The PDK used here is IHP SG13G2 with a modified .lib file: the timing, capacitance and power values were changed, while the .lef, .gds and wire RC files are unchanged. All results below are for the modified .lib, and differ from what the original PDK gives.

<file path="src/rtl/tcam_pkg.sv">
// Shared TCAM constants and types, reused by the TCAM row, the match
// encoder and the downstream action-lookup stages.
`timescale 1ns/1ps
package tcam_pkg;
   localparam int NUM_RULES  = 120;
   localparam int GROUP_W    = 8;
   localparam int NUM_GROUPS = NUM_RULES / GROUP_W;
   localparam int IDX_W      = 7;
   localparam int GRP_IDX_W  = 3;
   localparam int CNT_W      = 16;

   typedef logic [IDX_W-1:0] rule_idx_t;
endpackage

</file>
<file path="src/rtl/tcam_match_encoder_pri_enc8.sv">
// pri_enc8: combinational 8-to-3 lowest-set-bit encoder.
// Optional feature macro: TCAM_MULTI_HIT_EN adds the `multi` output
// (more than one input bit set).
`timescale 1ns/1ps
module pri_enc8 (
   input  logic [7:0] bits,
   output logic       any,
`ifdef TCAM_MULTI_HIT_EN
   output logic       multi,
`endif
   output logic [2:0] idx
);

   // Scan from the top so the lowest set bit wins the last assignment.
   always_comb begin
      any = |bits;
      idx = 3'd0;
      for (int i = 7; i >= 0; i--) begin
         if (bits[i]) idx = 3'(i);
      end
   end

`ifdef TCAM_MULTI_HIT_EN
   // Clearing the lowest set bit leaves something only if two or more were set.
   always_comb begin
      multi = (bits & (bits - 8'd1)) != 8'd0;
   end
`endif

endmodule

</file>
<file path="src/rtl/tcam_match_encoder.sv">
// tcam_match_encoder: two-stage pipelined priority encoder for the
// 120-rule TCAM match vector, with valid/ready on both sides and
// saturating lookup/miss statistics.
// Optional feature macro: TCAM_MULTI_HIT_EN adds the multi_hit result.
`timescale 1ns/1ps
module tcam_match_encoder
   import tcam_pkg::*;
(
   input  logic                 write_clk,
   input  logic                 rst,
   input  logic                 match_valid,
   output logic                 match_ready,
   input  logic [NUM_RULES-1:0] match,
   output logic                 result_valid,
   input  logic                 result_ready,
   output logic                 hit,
   output logic [IDX_W-1:0]     rule_idx,
`ifdef TCAM_MULTI_HIT_EN
   output logic                 multi_hit,
`endif
   input  logic                 stat_clr,
   output logic [CNT_W-1:0]     lookup_cnt,
   output logic [CNT_W-1:0]     miss_cnt
);

   logic                  s1_valid;
   logic                  s2_advance;
   logic                  out_fire;
   logic [NUM_GROUPS-1:0] enc_any;
   logic [GRP_IDX_W-1:0]  enc_idx [NUM_GROUPS];
   logic [NUM_GROUPS-1:0] grp_hit;
   logic [GRP_IDX_W-1:0]  grp_idx [NUM_GROUPS];
   rule_idx_t             sel_idx;
`ifdef TCAM_MULTI_HIT_EN
   logic [NUM_GROUPS-1:0] enc_multi;
   logic [NUM_GROUPS-1:0] grp_multi;
   logic                  sel_multi;
`endif

   // The output register is the last stage; stage 1 moves whenever it can.
   assign s2_advance  = !result_valid || result_ready;
   assign match_ready = !s1_valid || s2_advance;
   assign out_fire    = result_valid && result_ready;

   for (genvar g = 0; g < NUM_GROUPS; g++) begin : g_grp
      pri_enc8 u_enc (
         .bits  (match[g*GROUP_W +: GROUP_W]),
         .any   (enc_any[g]),
`ifdef TCAM_MULTI_HIT_EN
         .multi (enc_multi[g]),
`endif
         .idx   (enc_idx[g])
      );
   end

   // Stage 1: register per-group hit/index summaries of an accepted match.
   always_ff @(posedge write_clk) begin
      if (rst) begin
         s1_valid <= 1'b0;
         grp_hit  <= '0;
         grp_idx  <= '{default: '0};
`ifdef TCAM_MULTI_HIT_EN
         grp_multi <= '0;
`endif
      end else if (match_ready) begin
         s1_valid <= match_valid;
         if (match_valid) begin
            grp_hit <= enc_any;
            grp_idx <= enc_idx;
`ifdef TCAM_MULTI_HIT_EN
            grp_multi <= enc_multi;
`endif
         end
      end
   end

   // Lowest hitting group wins; its base plus the in-group index is the rule.
   always_comb begin
      sel_idx = '0;
      for (int g = NUM_GROUPS - 1; g >= 0; g--) begin
         if (grp_hit[g]) sel_idx = rule_idx_t'(g * GROUP_W) + rule_idx_t'(grp_idx[g]);
      end
   end

`ifdef TCAM_MULTI_HIT_EN
   // Multiple hits either inside one group or spread across two groups.
   always_comb begin
      sel_multi = (|grp_multi) || ((grp_hit & (grp_hit - NUM_GROUPS'(1))) != '0);
   end
`endif

   // Stage 2: result register, held while the consumer stalls.
   always_ff @(posedge write_clk) begin
      if (rst) begin
         result_valid <= 1'b0;
         hit          <= 1'b0;
         rule_idx     <= '0;
`ifdef TCAM_MULTI_HIT_EN
         multi_hit    <= 1'b0;
`endif
      end else if (s2_advance) begin
         result_valid <= s1_valid;
         if (s1_valid) begin
            hit      <= |grp_hit;
            rule_idx <= sel_idx;
`ifdef TCAM_MULTI_HIT_EN
            multi_hit <= sel_multi;
`endif
         end
      end
   end

   // Statistics count delivered results only; clear beats increment.
   always_ff @(posedge write_clk) begin
      if (rst || stat_clr) begin
         lookup_cnt <= '0;
         miss_cnt   <= '0;
      end else if (out_fire) begin
         if (lookup_cnt != '1) lookup_cnt <= lookup_cnt + CNT_W'(1);
         if (!hit && (miss_cnt != '1)) miss_cnt <= miss_cnt + CNT_W'(1);
      end
   end

endmodule
</file>
<file path="config.mk">
export PLATFORM = ihp-sg13g2
export DESIGN_NAME = tcam_match_encoder
export DESIGN_NICKNAME = d
export VERILOG_FILES = /design/src/rtl/tcam_pkg.sv /design/src/rtl/tcam_match_encoder_pri_enc8.sv /design/src/rtl/tcam_match_encoder.sv
export SDC_FILE = /design/constraint.sdc
export NUM_CORES = 1
export LEC_CHECK = 0
export BUFFER_PORTS_ARGS = -buffer_cell sg13g2_buf_2
export CAP_MARGIN = 10
export CORE_AREA = 20 20 170 173
export DETAILED_ROUTE_END_ITERATION = 7
export DIE_AREA = 0 0 190 193
export GPL_TIMING_DRIVEN = 1
export HOLD_SLACK_MARGIN = 0.1
export LIB_FILES = /design/modified/sg13g2_stdcell_typ_1p20V_25C.lib
export PLACE_DENSITY = 0.8
export RECOVER_POWER = 25
export SETUP_SLACK_MARGIN = 0.02
export SYNTH_ARGS = -nofsm -noshare
export SYNTH_HDL_FRONTEND = slang
export SYNTH_HIERARCHICAL = 1
export SYNTH_SLANG_ARGS = --single-unit
</file>
<file path="constraint.sdc">
create_clock -name write_clk -period 2.9 [get_ports write_clk]
set_input_delay 0.58 -clock write_clk [delete_from_list [all_inputs] [get_ports write_clk]]
set_output_delay 0.58 -clock write_clk [all_outputs]
set_load 0.01 [all_outputs]
</file>
<file path="ihp-sg13g2_excerpts/config.mk">
# From ihp-sg13g2/config.mk (excerpt)
# A value set with ?= is a default, which the design's own settings replace.
export DONT_USE_CELLS += \
sg13g2_lgcp_1 \
sg13g2_sighold \
sg13g2_slgcp_1 \
sg13g2_dfrbp_2
export IO_PLACER_V ?= Metal2
export IO_PLACER_H ?= Metal3
export MIN_ROUTING_LAYER    ?= Metal2
export MAX_ROUTING_LAYER    ?= Metal5
</file>
<file path="ihp-sg13g2_excerpts/tech.lef">
# From ihp-sg13g2/lef/sg13g2_tech.lef (excerpt)
LAYER Metal1
  TYPE ROUTING ;
  DIRECTION HORIZONTAL ;
  PITCH 0.42 ;
  WIDTH 0.16 ;
END Metal1
LAYER Metal2
  TYPE ROUTING ;
  DIRECTION VERTICAL ;
  PITCH 0.48 ;
  WIDTH 0.20 ;
END Metal2
LAYER Metal3
  TYPE ROUTING ;
  DIRECTION HORIZONTAL ;
  PITCH 0.42 ;
  WIDTH 0.20 ;
END Metal3
LAYER Metal4
  TYPE ROUTING ;
  DIRECTION VERTICAL ;
  PITCH 0.48 ;
  WIDTH 0.20 ;
END Metal4
LAYER Metal5
  TYPE ROUTING ;
  DIRECTION HORIZONTAL ;
  PITCH 0.42 ;
  WIDTH 0.20 ;
END Metal5
# From ihp-sg13g2/lef/sg13g2_stdcell.lef (excerpt)
SITE CoreSite
  CLASS CORE ;
  SIZE 0.48 BY 3.78 ;
END CoreSite
</file>
<file path="ihp-sg13g2_excerpts/setRC.tcl">
# From ihp-sg13g2/setRC.tcl (excerpt)
# kohm/um and pF/um, for estimates until the routed wires are extracted.
set_layer_rc -layer Metal2 -resistance 2.53519E-03 -capacitance 1.69121E-04
set_layer_rc -layer Metal3 -resistance 1.54329E-03 -capacitance 1.82832E-04
set_layer_rc -layer Metal4 -resistance 6.31424E-04 -capacitance 1.66454E-04
set_layer_rc -layer Metal5 -resistance 6.84051E-04 -capacitance 8.57431E-05
set_wire_rc -signal -resistance 2.07259E-03 -capacitance 1.73072E-04
set_wire_rc -clock -resistance 2.48603E-03 -capacitance 1.44812E-04
</file>
<file path="ihp-sg13g2_excerpts/modified/cells.lib">
/* modified .lib: these are not the original PDK's values */
/* An excerpt, not the whole library; the values are the modified ones that the flow read. Cells:
   for some kinds of gate, the type with the most instances after synthesis (run 1). Some cells of
   the worst setup path after synthesis (run 1) are included. Delay tables are given for some arcs
   of that path, cut to the rows and columns near its slews and loads. Where several tables fit an
   arc's edges, the slowest sets its delay; tables that set no delay on this path are left out.
   Further tables are examples, with their first few index points only. Everything else is left out.
   */
/* /design/modified/sg13g2_stdcell_typ_1p20V_25C.lib (modified) */
library (sg13g2_stdcell_typ_1p20V_25C) {
  delay_model : table_lookup;
  capacitive_load_unit (1,pf);
  leakage_power_unit : "1pW";
  time_unit : "1ns";
  voltage_unit : "1V";
  nom_voltage : 1.2;
  power_lut_template (POWER_7x7ds1) {
    variable_1 : input_transition_time;
    variable_2 : total_output_net_capacitance;
  }
  lu_table_template (TIMING_DELAY_7x7ds1) {
    variable_1 : input_net_transition;
    variable_2 : total_output_net_capacitance;
  }
  power_lut_template (passive_POWER_7x1ds1) {
    variable_1 : input_transition_time;
  }
  cell (sg13g2_a21oi_1) {
    area : 9.072;
    cell_leakage_power : 93.8711;
    pin (Y) {
      direction : "output";
      function : "!((A1*A2)+B1)";
      max_capacitance : 0.3;
      timing () {
        related_pin : "A1";
        timing_sense : negative_unate;
        timing_type : combinational;
        cell_rise (TIMING_DELAY_7x7ds1) {
          index_1 ("0.0186, 0.0966");
          index_2 ("0.001, 0.0234, 0.039");
          values ( \
            "0.0436265, 0.166194, 0.249924", \
            "0.0675625, 0.196381, 0.280506" \
          );
        }
      }
      internal_power () {
        related_pin : "B1";
        rise_power (POWER_7x7ds1) {
          index_1 ("0.0186, 0.0966");
          index_2 ("0.001, 0.0234, 0.039");
          values ( \
            "0.00187406, 0.00224798, 0.00221348", \
            "0.00182439, 0.00204001, 0.00208015" \
          );
        }
      }
    }
    pin (A1) {
      direction : "input";
      capacitance : 0.00304406;
      rise_capacitance : 0.00301578;
      fall_capacitance : 0.00307234;
    }
    pin (A2) {
      direction : "input";
      capacitance : 0.00307998;
      rise_capacitance : 0.00312678;
      fall_capacitance : 0.00303319;
    }
    pin (B1) {
      direction : "input";
      capacitance : 0.00290707;
      rise_capacitance : 0.00297829;
      fall_capacitance : 0.00283587;
    }
  }
  cell (sg13g2_and2_1) {
    area : 9.072;
    cell_leakage_power : 143.114;
    pin (X) {
      direction : "output";
      function : "(A*B)";
      max_capacitance : 0.3;
    }
    pin (A) {
      direction : "input";
      capacitance : 0.00256799;
      rise_capacitance : 0.00256981;
      fall_capacitance : 0.00256615;
    }
    pin (B) {
      direction : "input";
      capacitance : 0.00256148;
      rise_capacitance : 0.00261539;
      fall_capacitance : 0.00250757;
    }
  }
  cell (sg13g2_and4_1) {
    area : 14.5152;
    pin (X) {
      direction : "output";
      function : "(A*B*C*D)";
      max_capacitance : 0.3;
      timing () {
        related_pin : "B";
        timing_sense : positive_unate;
        timing_type : combinational;
        cell_rise (TIMING_DELAY_7x7ds1) {
          index_1 ("0.0966, 0.174");
          index_2 ("0.001, 0.0234");
          values ( \
            "0.23871, 0.365628", \
            "0.274451, 0.40359" \
          );
        }
      }
    }
    pin (A) {
      direction : "input";
      capacitance : 0.00239347;
      rise_capacitance : 0.00237996;
      fall_capacitance : 0.00240697;
    }
    pin (B) {
      direction : "input";
      capacitance : 0.00252075;
      rise_capacitance : 0.00255556;
      fall_capacitance : 0.00248592;
    }
    pin (C) {
      direction : "input";
      capacitance : 0.0025161;
      rise_capacitance : 0.00256032;
      fall_capacitance : 0.00247188;
    }
    pin (D) {
      direction : "input";
      capacitance : 0.00252414;
      rise_capacitance : 0.00257789;
      fall_capacitance : 0.00247038;
    }
  }
  cell (sg13g2_buf_1) {
    area : 7.2576;
    cell_leakage_power : 101.492;
    pin (X) {
      direction : "output";
      function : "A";
      max_capacitance : 0.3;
      timing () {
        related_pin : "A";
        timing_sense : positive_unate;
        timing_type : combinational;
        cell_fall (TIMING_DELAY_7x7ds1) {
          index_1 ("0.0186, 0.0966, 0.174");
          index_2 ("0.0234, 0.039");
          values ( \
            "0.0981808, 0.129924", \
            "0.129344, 0.161147", \
            "0.148752, 0.180655" \
          );
        }
      }
    }
    pin (A) {
      direction : "input";
      capacitance : 0.00178808;
      rise_capacitance : 0.00181126;
      fall_capacitance : 0.0017649;
    }
  }
  cell (sg13g2_dfrbpq_1) {
    area : 48.9888;
    cell_leakage_power : 464.57;
    pin (Q) {
      direction : "output";
      function : "IQ";
      max_capacitance : 0.3;
      timing () {
        related_pin : "CLK";
        timing_sense : non_unate;
        timing_type : rising_edge;
        cell_rise (TIMING_DELAY_7x7ds1) {
          index_1 ("0.0186, 0.0966");
          index_2 ("0.001, 0.0234");
          values ( \
            "0.173506, 0.245927", \
            "0.21521, 0.288269" \
          );
        }
      }
    }
    pin (CLK) {
      direction : "input";
      capacitance : 0.00240962;
      rise_capacitance : 0.00258333;
      fall_capacitance : 0.00220696;
      internal_power () {
        rise_power (passive_POWER_7x1ds1) {
          index_1 ("0.0186, 0.0966, 0.174");
          values ( \
            "0.0112677, 0.0108737, 0.0109006" \
          );
        }
      }
    }
    pin (D) {
      direction : "input";
      capacitance : 0.00123507;
      rise_capacitance : 0.00122629;
      fall_capacitance : 0.00124386;
    }
    pin (RESET_B) {
      direction : "input";
      capacitance : 0.00442539;
      rise_capacitance : 0.00443403;
      fall_capacitance : 0.00441819;
    }
    ff (IQ,IQN) {
      clear : "RESET_B'";
      clocked_on : "CLK";
      next_state : "D";
    }
  }
  cell (sg13g2_inv_1) {
    area : 5.4432;
    cell_leakage_power : 42.8422;
    pin (Y) {
      direction : "output";
      function : "!(A)";
      max_capacitance : 0.3;
      timing () {
        related_pin : "A";
        timing_sense : negative_unate;
        timing_type : combinational;
        cell_rise (TIMING_DELAY_7x7ds1) {
          index_1 ("0.0186, 0.0966");
          index_2 ("0.001, 0.0234");
          values ( \
            "0.0224155, 0.0925376", \
            "0.0434184, 0.138843" \
          );
        }
      }
    }
    pin (A) {
      direction : "input";
      capacitance : 0.00283878;
      rise_capacitance : 0.00289001;
      fall_capacitance : 0.00278755;
    }
  }
  cell (sg13g2_mux2_1) {
    area : 18.144;
    cell_leakage_power : 258.656;
    pin (X) {
      direction : "output";
      function : "(!S*A0)+(S*A1)";
      max_capacitance : 0.3;
      timing () {
        related_pin : "A0";
        timing_sense : positive_unate;
        timing_type : combinational;
        cell_rise (TIMING_DELAY_7x7ds1) {
          index_1 ("0.0186, 0.0966, 0.174");
          index_2 ("0.001, 0.0234, 0.039");
          values ( \
            "0.103424, 0.195873, 0.253983", \
            "0.149915, 0.242799, 0.301036", \
            "0.181552, 0.275605, 0.334029" \
          );
        }
      }
    }
    pin (A0) {
      direction : "input";
      capacitance : 0.00294738;
      rise_capacitance : 0.00299239;
      fall_capacitance : 0.00290236;
    }
    pin (A1) {
      direction : "input";
      capacitance : 0.00305769;
      rise_capacitance : 0.00310251;
      fall_capacitance : 0.00301286;
    }
    pin (S) {
      direction : "input";
      capacitance : 0.00535333;
      rise_capacitance : 0.00540239;
      fall_capacitance : 0.00530427;
    }
  }
  cell (sg13g2_nand2_1) {
    area : 7.2576;
    cell_leakage_power : 46.31;
    pin (Y) {
      direction : "output";
      function : "!(A*B)";
      max_capacitance : 0.3;
      internal_power () {
        related_pin : "B";
        rise_power (POWER_7x7ds1) {
          index_1 ("0.0186, 0.0966");
          index_2 ("0.001, 0.0234");
          values ( \
            "0.0017647, 0.00189817", \
            "0.00162669, 0.00177502" \
          );
        }
      }
    }
    pin (A) {
      direction : "input";
      capacitance : 0.00222217;
      rise_capacitance : 0.00225428;
      fall_capacitance : 0.00219005;
    }
    pin (B) {
      direction : "input";
      capacitance : 0.00229315;
      rise_capacitance : 0.00238394;
      fall_capacitance : 0.00220235;
    }
  }
  cell (sg13g2_nand3b_1) {
    area : 12.7008;
    pin (Y) {
      direction : "output";
      function : "!(!A_N*B*C)";
      max_capacitance : 0.3;
      timing () {
        related_pin : "C";
        timing_sense : negative_unate;
        timing_type : combinational;
        cell_fall (TIMING_DELAY_7x7ds1) {
          index_1 ("0.0186, 0.0966");
          index_2 ("0.001, 0.0234, 0.039");
          values ( \
            "0.0758957, 0.247352, 0.364803", \
            "0.107379, 0.285958, 0.404039" \
          );
        }
      }
    }
    pin (A_N) {
      direction : "input";
      capacitance : 0.00171137;
      rise_capacitance : 0.00173444;
      fall_capacitance : 0.00168829;
    }
    pin (B) {
      direction : "input";
      capacitance : 0.00228928;
      rise_capacitance : 0.00237067;
      fall_capacitance : 0.00220788;
    }
    pin (C) {
      direction : "input";
      capacitance : 0.00230218;
      rise_capacitance : 0.00239559;
      fall_capacitance : 0.00220877;
    }
  }
  cell (sg13g2_nor2_1) {
    area : 7.2576;
    cell_leakage_power : 52.2418;
    pin (Y) {
      direction : "output";
      function : "!(A+B)";
      max_capacitance : 0.3;
      timing () {
        related_pin : "B";
        timing_sense : negative_unate;
        timing_type : combinational;
        cell_fall (TIMING_DELAY_7x7ds1) {
          index_1 ("0.0966, 0.174, 0.3294");
          index_2 ("0.001, 0.0234");
          values ( \
            "0.0708423, 0.196441", \
            "0.0894515, 0.252817", \
            "0.112945, 0.337117" \
          );
        }
      }
    }
    pin (A) {
      direction : "input";
      capacitance : 0.00304068;
      rise_capacitance : 0.00301218;
      fall_capacitance : 0.00306918;
    }
    pin (B) {
      direction : "input";
      capacitance : 0.00291906;
      rise_capacitance : 0.00299277;
      fall_capacitance : 0.00284534;
    }
  }
  cell (sg13g2_o21ai_1) {
    area : 9.072;
    cell_leakage_power : 117.775;
    pin (Y) {
      direction : "output";
      function : "!((A1+A2)*B1)";
      max_capacitance : 0.3;
      timing () {
        related_pin : "A1";
        timing_sense : negative_unate;
        timing_type : combinational;
        cell_rise (TIMING_DELAY_7x7ds1) {
          index_1 ("0.0186, 0.0966");
          index_2 ("0.001, 0.0234, 0.039");
          values ( \
            "0.0862255, 0.288479, 0.426969", \
            "0.122999, 0.330281, 0.469137" \
          );
        }
      }
    }
    pin (A1) {
      direction : "input";
      capacitance : 0.00357384;
      rise_capacitance : 0.00367203;
      fall_capacitance : 0.00347566;
    }
    pin (A2) {
      direction : "input";
      capacitance : 0.00354104;
      rise_capacitance : 0.00373919;
      fall_capacitance : 0.00334288;
    }
    pin (B1) {
      direction : "input";
      capacitance : 0.00340221;
      rise_capacitance : 0.0034976;
      fall_capacitance : 0.00330682;
    }
  }
  cell (sg13g2_or2_2) {
    area : 10.8864;
    cell_leakage_power : 164.757;
    pin (X) {
      direction : "output";
      function : "(A+B)";
      max_capacitance : 0.6;
      timing () {
        related_pin : "A";
        timing_sense : positive_unate;
        timing_type : combinational;
        cell_rise (TIMING_DELAY_7x7ds1) {
          index_1 ("0.0186, 0.0966");
          index_2 ("0.001, 0.0468");
          values ( \
            "0.0712378, 0.14786", \
            "0.115691, 0.193135" \
          );
        }
      }
    }
    pin (A) {
      direction : "input";
      capacitance : 0.00208768;
      rise_capacitance : 0.00207771;
      fall_capacitance : 0.00209765;
    }
    pin (B) {
      direction : "input";
      capacitance : 0.00194109;
      rise_capacitance : 0.00198563;
      fall_capacitance : 0.00189654;
    }
  }
  cell (sg13g2_tiehi) {
    area : 7.2576;
    cell_leakage_power : 40.0656;
    pin (L_HI) {
      direction : "output";
      function : "1";
    }
  }
  cell (sg13g2_xnor2_1) {
    area : 14.5152;
    cell_leakage_power : 202.558;
    pin (Y) {
      direction : "output";
      function : "!(A^B)";
      max_capacitance : 0.3;
      timing () {
        related_pin : "B";
        timing_sense : positive_unate;
        timing_type : combinational;
        when : "A";
        cell_rise (TIMING_DELAY_7x7ds1) {
          index_1 ("0.0966, 0.174");
          index_2 ("0.001, 0.0234");
          values ( \
            "0.150497, 0.252993", \
            "0.182519, 0.286356" \
          );
        }
      }
    }
    pin (A) {
      direction : "input";
      capacitance : 0.00635262;
      rise_capacitance : 0.00639013;
      fall_capacitance : 0.00631512;
    }
    pin (B) {
      direction : "input";
      capacitance : 0.00574979;
      rise_capacitance : 0.00577386;
      fall_capacitance : 0.00572572;
    }
  }
}
</file>
# results with the modified .lib
* Cells and area after synthesis (run 1), for the excerpt's cell types *
instances and area
  library cell                   number  area (um^2)
  nand2_1                        171     1241.0
  a21oi_1                        117     1061.4
  dfrbpq_1                       102     4996.9
  o21ai_1                        64      580.6
  nor2_1                         49      355.6
  buf_1                          48      348.4
  inv_1                          37      201.4
  or2_2                          16      174.2
  and2_1                         13      117.9
  xnor2_1                        9       130.6
  and4_1                         6       87.1
  nand3b_1                       6       76.2
  mux2_1                         1       18.1
  tiehi                          1       7.3
  types not in the excerpt (25)  230     2703.3
  total                          870     12100.1

* Cell delays on the worst setup path before layout (run 1) *
No wires, ideal clock.

launch
  kind = input to register
  arrival at the input port = 0.5800 ns

arcs
  library cell  pins    transitions   input transition (ns)  fanout  load capacitance (pF)  cell delay (ns)
  nand3b_1      C to Y  rise to fall  0.0000                 1       0.0018                 0.0742
  buf_1         A to X  fall to fall  0.0663                 8       0.0234                 0.1173
  nor2_2        B to Y  fall to rise  0.0730                 6       0.0148                 0.1526
  and4_1        B to X  rise to rise  0.1401                 2       0.0088                 0.3032
  xnor2_1       B to Y  rise to rise  0.0982                 1       0.0030                 0.1603
  nor2_1        B to Y  rise to fall  0.1018                 1       0.0012                 0.0735

end of the path
  arrival time = 1.4611 ns
  data required time = 2.7495 ns
  setup slack = 1.2884 ns

# results with the modified .lib
==> results of run 1 <==
[power by group]
part           total (W)  internal [W]  switching, W
clock            0.00134      0.000975      0.000362
sequential       0.00202       0.00200     0.0000213
combinational   0.000315      0.000144      0.000171
[state kept, by name, indices dropped and copies added, names as in the netlist]
register,count
s1_valid,1
result_valid,1
rule_idx,7
lookup_cnt,16
miss_cnt,16
hit,1
grp_hit,15
grp_idx,45
[routing by layer]
layer | global-route usage, % | vias up
Metal5 | 0 | -
Metal4 | 0 | 0
Metal3 | 13.49 | 118
Metal2 | 23.61 | 2730
Metal1 | - | 3480
[cell usage in the layout (no fill, tap or decap), drive strengths merged, types with 6 or more instances in the layout]
cell	count
a21oi	119
a221oi	8
and2	13
and4	7
buf	231
dfrbpq	102
inv	47
nand2	172
nand2b	6
nand3	17
nand3b	6
nand4	12
nor2	71
nor2b	66
nor3	33
nor4	24
o21ai	64
or2	23
or3	9
tiehi	102
xnor2	9
xor2	6
[Yosys cell counts]
master / instances / share of area (%)
nor4_1: 8 / 0.72
or2_1: 7 / 0.52
nand2b_1: 6 / 0.45
buf_4: 3 / 0.36
nor2b_1: 36 / 2.7
xor2_1: 6 / 0.72
or2_2: 16 / 1.4
mux2_1: 1 / 0.15
a21o_1: 3 / 0.31
a21oi_1: 117 / 8.8
nor2_2: 22 / 2.0
a22oi_1: 3 / 0.27
or3_1: 6 / 0.63
nor3_1: 31 / 2.3
nand3b_1: 6 / 0.63
o21ai_1: 64 / 4.8
xnor2_1: 9 / 1.1
buf_1: 48 / 2.9
dfrbpq_1: 102 / 41
buf_8: 2 / 0.39
or3_2: 3 / 0.36
a221oi_1: 8 / 0.96
a21oi_2: 2 / 0.24
tiehi: 1 / 0.060
and2_1: 13 / 0.97
and4_2: 1 / 0.13
buf_2: 1 / 0.075
nand4_1: 12 / 1.1
and3_1: 2 / 0.21
nand3_1: 17 / 1.3
nand2_2: 1 / 0.090
or4_1: 2 / 0.24
nor4_2: 16 / 2.9
nor2_1: 49 / 2.9
nand2_1: 171 / 10
inv_1: 37 / 1.7
nor2b_2: 30 / 3.1
and4_1: 6 / 0.72
nor3_2: 2 / 0.27
[worst reg2reg max path: stages, from the launching register on]
cell,delay [ns]
dfrbpq_1,0.25
nand3_1,0.36
nor4_2,0.64
a21oi_1,0.19
xnor2_1,0.21
nor2_2,0.10
[cell families after synthesis]
| family | after synthesis | share of synthesized area, % |
|---|---|---|
| AO/OA/AOI/OAI | 197 | 15.35 |
| XOR/XNOR | 15 | 1.799 |
| buffers and inverters | 91 | 5.368 |
| flip-flops | 102 | 41.30 |
| multiplexers | 1 | 0.1499 |
| other | 1 | 0.05998 |
| AND/OR/NAND/NOR | 463 | 35.97 |
[final cells by class]
type	count	area, um2	share of cell area, %
Clock inverter	10	54.43	0.3634
Tie cell	102	740.3	4.942
Multi-Input combinational cell	676	6447	43.04
Sequential cell	102	4997	33.36
Timing Repair Buffer	214	1791	11.95
Clock buffer	17	749.3	5.002
Inverter	37	201.4	1.344
[metrics by stage]
stage          area, um2  hold slack [ns]  util, %  cells  worst slack [ns]
3_5_place_dp       14240           0.3150    64.50   1131            0.7744
3_3_place_gp       14240           0.3113    64.50   1131            0.8392
2_1_floorplan      12830           0.2992        -    971             1.288
5_1_grt            14980           0.3343    67.85   1158            0.8101
6_report           14980           0.3246    67.85   1158            0.9302
4_1_cts            15040           0.3237    68.14   1158             1.025
[worst max-delay path by stage]
stage	start	to	slack, ns
2_1_floorplan	result_ready	miss_cnt[13]	1.29
3_3_place_gp	result_ready	miss_cnt[13]	0.84
3_5_place_dp	result_ready	miss_cnt[13]	0.77
4_1_cts	result_ready	miss_cnt[13]	1.02
5_1_grt	result_ready	miss_cnt[13]	0.81
6_report	result_ready	miss_cnt[13]	0.93
==> flow_summary_export.csv, run 1 <==
group,metric,value,unit
sta,min_period_over_period,67.93,%
cts,clkTransAtPathRegs,0.02,ns
yosys,ys_ff_latch,102,
floorplan,taps,0,
global_routing,grt_usage,8.956,%
setup_path,rrSetupSlack,1.00,ns
cts,clock_latency,0.24,ns
sta,max_freq,507.7,MHz
setup_path,max_stage_delay,0.40,ns
yosys,yosysSeqAreaShare,41.30,%
min_path,min_path_cells,2,
cts,cts_resized,0,
floorplan,initial_core_util,54.81,%
status,violations,"fanout limit",
placed_design,gp_congestion,0.5843,
detailed_routing,vias_per_cell,5.465,
placed_design,hpwl,20080,um
power,p_total,0.003671,W
sta,slew_viol_final,0,
setup_path,slowest_stage,"and4_1",
yosys,netlist_area,12100,um2
detailed_routing,route.antenna.remaining_nets,0,
detailed_routing,routed_wl,24260,um
min_path,worstHoldStart,"grp_idx[21]",
detailed_routing,post_drt_wl_per_cell,20.95,um
floorplan,core.rowCount,39,
detailed_routing,firstDrtPassIters,5,
cts,ctsRootBufferMaster,"buf_8",
yosys,ys.warnings.count,18,
detailed_routing,wl_metal3,10360,um
min_path,hold_path_end,"grp_idx[21]",
status,outcome,"complete, but fails checks",
global_routing,overflow,0,
cts,numClockSinks,102,
setup_path,critPathCaptureType,"flop",
cts,cts_buffers,17,
sta,grt_setup_unrepaired,"false",
detailed_routing,vias,6328,
final_layout,nNetsFinal,1275,
global_routing,grt_pass1_vias,6422,
flow_run,max-cap-violations,0,
detailed_routing,wl_metal2,13190,um
yosys,synth_area_per_cell,13.91,um2
cts,cts_tree,"built",
final_layout,num_antenna_cells,0,
yosys,ys_types,39,
cts,htree_levels,4,
setup_path,worstPathRequired,2.99,ns
sta,setup_viol,0,
setup_path,crit_type,"input pin to flop",
power,ir_worst_vdd,0.01485,V
setup_path,worst_setup_path_start_kind,"input pin",
final_layout,syn_to_final_growth,23.80,%
global_routing,antenna_found_initial,0,
floorplan,io_pins,167,
cts,clockBufferDepth,2,
sta,hold_viol_final,0,
global_routing,grt_pass1_wl,39100,um
setup_path,path_cells,"buf_1 -> nand3b_1 -> nor2_2 -> and4_1 -> xnor2_1 -> nor2_1",
sta,min_period,1.970,ns
detailed_routing,drt_iter0_drc,311,
detailed_routing,route.detailed.drc,0,
final_layout,n_fill_cell,1146,
min_path,hold_class,"flop to flop",
setup_path,crit_family,"simple AND/OR/NAND/NOR gates",
cts,cts_setup_buffers,0,
floorplan,core,22080,um2
sta,drv_fanout,1,
setup_path,reg2reg_depth,5,
floorplan,die-area,36670,um2
setup_path,cp_num_buf_inv,1,
final_layout,layout-drive-gt1-share,20.81,%
yosys,syn_inst,870,
placed_design,port-buffer-count,166,
setup_path,r2r_start,"miss_cnt[0]",
cts,postCtsHoldBufs,0,
detailed_routing,top_layer,"Metal4",
setup_path,cp.depth,6,
sta,tns,0,ns
setup_path,critPathMaxFanout,8,
global_routing,grt_max_degree,17,
power,p_leak,383.5,nW
sta,skew,0.001788,ns
sta,timing.slew.headroom,76.84,%
setup_path,r2r_end,"miss_cnt[2]",
floorplan,die_y,193,um
sta,tightest_slew,0.5807,ns
detailed_routing,wl_metal4,709,um
setup_path,cp.arrival,2.06,ns
power,power_density,245.0,nW/um2
floorplan,chipWidth,190,um
No activity file was read; power rests on OpenSTA's default activity.
==> run 2, diff against run 1 <==
--- a/config.mk
+++ b/config.mk
@@ -7,13 +7,13 @@
 export LEC_CHECK = 0
 export BUFFER_PORTS_ARGS = -buffer_cell sg13g2_buf_2
 export CAP_MARGIN = 10
-export CORE_AREA = 20 20 170 173
+export CORE_AREA = 20 20 176 179
 export DETAILED_ROUTE_END_ITERATION = 7
-export DIE_AREA = 0 0 190 193
+export DIE_AREA = 0 0 196 199
 export GPL_TIMING_DRIVEN = 1
 export HOLD_SLACK_MARGIN = 0.1
 export LIB_FILES = /design/modified/sg13g2_stdcell_typ_1p20V_25C.lib
-export PLACE_DENSITY = 0.8
+export PLACE_DENSITY = 0.78
 export RECOVER_POWER = 25
 export SETUP_SLACK_MARGIN = 0.02
 export SYNTH_ARGS = -nofsm -noshare
==> constraint.sdc (replaced) <==
create_clock -name write_clk -period 1.8 [get_ports write_clk]
set_input_delay 0.36 -clock write_clk [delete_from_list [all_inputs] [get_ports write_clk]]
set_output_delay 0.36 -clock write_clk [all_outputs]
set_load 0.01 [all_outputs]
# results with the modified .lib
==> flow_summary_export.csv, run 2 (synthesis gave the netlist of run 1 again) <==
group,metric,value,unit
status,outcome,"complete, but fails checks",
status,violations,"fanout limit",
cts,htree_levels,4,
sta,setup_viol,0,
sta,min_period,1.612,ns
global_routing,grt_pass1_wl,38860,um
setup_path,critPathMaxFanout,6,
global_routing,grt_pass1_vias,6572,
floorplan,die_y,199,um
floorplan,core.rowCount,41,
global_routing,grt-busiest-layer,"Metal2",
final_layout,largestRegisters,"grp_idx (45), lookup_cnt (16), miss_cnt (16)",
setup_path,crit_type,"flop to flop",
sta,min_period_over_period,89.54,%
final_layout,final_cell_mix,"nand2_1 (171), buf_2 (137), a21oi_1 (117)",
cts,clkTransAtPathRegs,0.03,ns
cts,clockBufferDepth,2,
flow_run,max-cap-violations,0,
detailed_routing,route.antenna.remaining_nets,0,
global_routing,antenna_found_initial,0,
power,power_density,394.2,nW/um2
floorplan,taps,0,
sta,max_freq,620.4,MHz
floorplan,core,24100,um2
placed_design,gp_congestion,0.5830,
cts,clock_latency,0.24,ns
setup_path,cp.arrival,1.70,ns
global_routing,grt_max_degree,17,
detailed_routing,post_drt_wl_per_cell,20.80,um
global_routing,use_metal2,21.26,%
cts,cts_buffers,17,
min_path,hold_class,"input pin to flop",
sta,drv_fanout,1,
sta,timing.slew.headroom,87.27,%
final_layout,final_common_cell,"nand2_1",
cts,ctsRootBufferMaster,"buf_8",
sta,grt_setup_unrepaired,"false",
global_routing,use_metal3,13.19,%
detailed_routing,drt_iter0_drc,330,
sta,tightest_slew,0.3191,ns
final_layout,layout-drive-gt1-share,21.22,%
detailed_routing,vias,6259,
global_routing,grt_use_metal4,0.02302,%
cts,postCtsHoldBufs,0,
final_layout,largest_reg_flops,45,
cts,numClockSinks,102,
sta,hold_viol_final,0,
detailed_routing,routed_wl,24210,um
power,ir_worst_vdd,0.01951,V
placed_design,hpwl,19940,um
floorplan,initial_core_util,50.20,%
detailed_routing,firstDrtPassIters,4,
sta,whs,0.3048,ns
cts,cts_setup_buffers,0,
cts,cts_tree,"built",
detailed_routing,vias_per_cell,5.377,
global_routing,grt_usage,8.373,%
setup_path,worstPathRequired,1.89,ns
sta,skew,0.003424,ns
setup_path,worst_setup_path_start_kind,"flop",
placed_design,port-buffer-count,166,
sta,tns,0,ns
cts,cts_resized,0,
power,p_leak,462.9,nW
floorplan,die-area,39000,um2
sta,slew_viol_final,0,
floorplan,chipWidth,196,um
final_layout,nNetsFinal,1281,
floorplan,io_pins,167,
final_layout,num_antenna_cells,0,
final_layout,syn_to_final_growth,24.25,%
detailed_routing,route.detailed.drc,0,
global_routing,overflow,0,
final_layout,regMostFlops,"grp_idx",
setup_path,critPathCaptureType,"flop",
-- run 2: through the flow --
| stage | cell area [um2] | utilization [%] | power, W | setup WS (ns) | std cells |
|---|---|---|---|---|---|
| detailed placement | 14290 | 59.30 | 0.003784 | 0.1625 | 1137 |
| floorplan | 12830 | - | 0.003549 | 0.3311 | 971 |
| global placement | 14290 | 59.30 | 0.003773 | 0.2147 | 1137 |
| global route | 15030 | 62.38 | 0.006116 | 0.04466 | 1164 |
| finish | 15030 | 62.38 | 0.005926 | 0.1882 | 1164 |
| CTS | 15100 | 62.64 | 0.005967 | 0.2056 | 1164 |
-- run 2: cell type report --
type / instances / area [um2]
clock buffers: 17 / 749.3
clock inverters: 10 / 54.43
fillers: 1349 / 9068
inverters: 37 / 201.4
multi-input cells: 676 / 6447
flip-flops and latches: 102 / 4997
tie cells: 102 / 740.3
repair buffers: 220 / 1845
-- run 2: final timing paths --
kind	endpoint	from	slack (ns)	cells after the start
max	miss_cnt[10]	miss_cnt[0]	0.19	5
min reg2reg	grp_idx[41]	grp_idx[41]	0.32	2
max reg2reg	miss_cnt[10]	miss_cnt[0]	0.19	5
min	s1_valid	match_valid	0.30	3
-- run 2: critical path, cell delays in order, from the launching register on --
cell and delay (ns):
dfrbpq_1 0.25, nand3_1 0.23, nor3_2 0.37, nand4_1 0.27, xor2_1 0.23, nor2_1 0.11
-- run 2: layer usage --
layer,up-vias,wire length (um)
Metal1,3488,-
Metal2,2695,13070
Metal3,76,10590
Metal4,0,552
Metal5,-,0
-- run 2: report_power, final --
group	total [W]	switching (W)	internal, W
logic	0.000510	0.000276	0.000234
clock network	0.00216	0.000592	0.00157
registers	0.00325	0.0000345	0.00322
==> run 3, diff against run 2 <==
--- a/config.mk
+++ b/config.mk
@@ -5,11 +5,12 @@
 export SDC_FILE = /design/constraint.sdc
 export NUM_CORES = 1
 export LEC_CHECK = 0
+export ABC_AREA = 1
 export BUFFER_PORTS_ARGS = -buffer_cell sg13g2_buf_2
 export CAP_MARGIN = 10
-export CORE_AREA = 20 20 176 179
+export CORE_AREA = 20 20 178 181
 export DETAILED_ROUTE_END_ITERATION = 7
-export DIE_AREA = 0 0 196 199
+export DIE_AREA = 0 0 198 201
 export GPL_TIMING_DRIVEN = 1
 export HOLD_SLACK_MARGIN = 0.1
 export LIB_FILES = /design/modified/sg13g2_stdcell_typ_1p20V_25C.lib
# results with the modified .lib
==> flow_summary_export.csv, run 3 <==
group,metric,value,unit
status,outcome,"complete, but fails checks",
status,violations,"fanout limit",
global_routing,grt_usage,8.414,%
detailed_routing,routed_wl,24530,um
setup_path,cp.arrival,1.75,ns
detailed_routing,vias,6487,
sta,min_period,1.648,ns
power,p_leak,456.1,nW
sta,setup_viol,0,
yosys,synth_area_leaders,"dfrbpq_1 (40%), nand2_1 (11%), a21oi_1 (10%)",
setup_path,slowest_stage,"dfrbpq_1",
sta,skew,0.003548,ns
sta,min_period_over_period,91.56,%
sta,slew_viol_final,0,
cts,cts_buffers,17,
placed_design,dp_worst_setup_slack,0.01885,ns
final_layout,final_cell_mix,"inv_1 (207), nand2_1 (188), buf_2 (146)",
detailed_routing,drt_iter0_drc,241,
floorplan,core.rowCount,41,
power,p_clk_share,36.0,%
power,p_int,0.005053,W
yosys,netlist_area,12420,um2
detailed_routing,post_drt_wl_per_cell,18.61,um
yosys,synth_most_common_cell,"inv_1",
setup_path,critPathLaunch,"miss_cnt[3]",
cts,cts_tree,"built",
final_layout,final_common_cell,"inv_1",
flow_run,max-cap-violations,0,
cts,numClockSinks,102,
power,p_sw_share,15.64,%
sta,grt_setup_unrepaired,"true",
floorplan,taps,0,
setup_path,critPathCaptureType,"flop",
placed_design,hpwl,20290,um
setup_path,max_stage_delay,0.24,ns
placed_design,gp_congestion,0.5844,
yosys,ys.warnings.count,18,
floorplan,io_pins,167,
final_layout,postLayoutCoreUtil,63.87,%
detailed_routing,firstDrtPassIters,4,
cts,clkTransAtPathRegs,0.02,ns
yosys,syn_inst,993,
placed_design,port-buffer-count,166,
sta,max_freq,606.8,MHz
global_routing,overflow,0,
final_layout,largestRegisters,"grp_idx (45), lookup_cnt (16), miss_cnt (16)",
setup_path,endpoint,"miss_cnt[7]",
floorplan,core,24400,um2
cts,clockBufferDepth,2,
detailed_routing,route.antenna.remaining_nets,0,
setup_path,crit_type,"flop to flop",
setup_path,worstPathRequired,1.90,ns
global_routing,antenna_found_initial,0,
cts,postCtsHoldBufs,0,
final_layout,n_fill_cell,1358,
power,combPwrFrac,9.0,%
setup_path,critPathMaxFanout,8,
sta,timing.slew.headroom,85.47,%
final_layout,nNetsFinal,1435,
sta,drv_fanout,1,
sta,finalWorstSetupSlack,0.1519,ns
yosys,synth_ff_type,"dfrbpq_1",
min_path,hold_class,"input pin to flop",
detailed_routing,vias_per_cell,4.922,
yosys,ys_types,31,
setup_path,path_cells,"nand4_1 -> buf_2 -> nor2b_2 -> nand3_1 -> nor2_2 -> nand4_1 -> nand2_2 -> buf_1 -> nand2_1 -> a21oi_1",
setup_path,rrSetupSlack,0.15,ns
cts,clock_latency,0.24,ns
floorplan,chipWidth,198,um
setup_path,worst_path_most_repeated_cell,"nand4_1",
final_layout,largest_reg_flops,45,
yosys,yosysSeqAreaShare,40.22,%
global_routing,grt_pass1_wl,39710,um
yosys,synth_area_per_cell,12.51,um2
power,power_density,384.4,nW/um2
setup_path,r2r_end,"miss_cnt[7]",
setup_path,reg2reg_depth,10,
setup_path,worst_setup_path_start_kind,"flop",
final_layout,syn_to_final_growth,25.44,%
cts,ctsRootBufferMaster,"buf_8",
floorplan,initial_core_util,50.91,%
power,switchingPower,0.0009369,W
final_layout,regMostFlops,"grp_idx",
yosys,ys_ff_latch,102,
sta,hold_viol_final,0,
yosys,yosysTopAreaCell,"dfrbpq_1",
power,ir_worst_vdd,0.004430,V
yosys,yosys.area.top_type_share,40.22,%
floorplan,die_y,201,um
final_layout,num_antenna_cells,0,
final_layout,layout-drive-gt1-share,18.13,%
sta,tightest_slew,0.3643,ns
yosys,yosys-top-cells-count,"inv_1 (198), nand2_1 (188), a21oi_1 (138)",
cts,htree_levels,4,
setup_path,r2r_start,"miss_cnt[3]",
detailed_routing,route.detailed.drc,0,
global_routing,grt_max_degree,17,
floorplan,die-area,39800,um2
global_routing,grt_pass1_vias,6754,
power,seqPwrFrac,55.0,%
run 3: logic make-up (layout without fill, tap and decap cells):
logic type | after synthesis | count (layout) | synth area share (%)
AOI/OAI and AO/OA | 246 | 246 | 18.78
xor gates and xnor gates | 22 | 22 | 2.570
buffers and inverters | 257 | 481 | 12.81
DFF | 102 | 102 | 40.22
muxes | 1 | 1 | 0.1460
other | 1 | 102 | 0.05842
and+or+nand+nor | 364 | 364 | 25.41
run 3: metrics by stage:
| stage | cells | TNS (ns) | area, um2 | hold WS (ns) | power (W) |
|---|---|---|---|---|---|
| floorplan | 1094 | 0 | 13160 | 0.3193 | 0.003604 |
| global placement | 1284 | 0 | 14770 | 0.3195 | 0.003833 |
| detailed placement | 1284 | 0 | 14770 | 0.3230 | 0.003852 |
| CTS | 1312 | 0 | 15590 | 0.2717 | 0.006036 |
| global route | 1318 | -0.05726 | 15580 | 0.2807 | 0.006195 |
| finish | 1318 | 0 | 15580 | 0.2925 | 0.005991 |
run 3: worst min-delay path by stage:
stage	from	end	slack [ns]	depth (start not counted)
2_1_floorplan	s1_valid	result_valid	0.32	2
3_3_place_gp	rule_idx[3]	rule_idx[3]	0.32	2
3_5_place_dp	miss_cnt[12]	miss_cnt[12]	0.32	2
4_1_cts	rst	result_valid	0.27	2
5_1_grt	rst	result_valid	0.28	2
6_report	rst	result_valid	0.29	2
run 3: critical path: cells and delay by family, from the launching register on:
kind | cells | cell delay [ns]
simple gates | 7 | 0.96
flops | 1 | 0.24
buf+inv | 2 | 0.25
compound gates | 1 | 0.07
run 3: power by group through the flow:
stage / Sequential, W / Combinational [W] / Clock, W
detailed placement: 0.00332 / 0.000533 / 0
CTS: 0.00330 / 0.000539 / 0.00220
floorplan: 0.00330 / 0.000305 / 0
global route: 0.00330 / 0.000618 / 0.00227
finish: 0.00330 / 0.000537 / 0.00216
global placement: 0.00332 / 0.000517 / 0
run 3: timing repair:
action	in CTS	in global routing
pin swaps	1	6
gates resized for setup	0	5
setup buffers	1	6
endpoints found under the setup margin	13	24
run 3: routing by layer:
layer / GRT usage (%) / wire [um] / part of all wire (%) / up-vias
Metal1: - / - / - / 3723
Metal2: 21.99 / 13770 / 56 / 2670
Metal3: 12.74 / 10170 / 41 / 94
Metal4: 0.07966 / 592 / 2.4 / 0
Metal5: 0 / 0 / 0 / -
run 3: layout make-up:
cell class / count / area (um2) / area share, %
inverters: 215 / 1207 / 7.742
repair buffers: 239 / 1999 / 12.83
multi-input cells: 633 / 5835 / 37.44
tie cells: 102 / 740.3 / 4.750
clock inverters: 10 / 54.43 / 0.3493
clock buffers: 17 / 749.3 / 4.808
flip-flops and latches: 102 / 4999 / 32.08
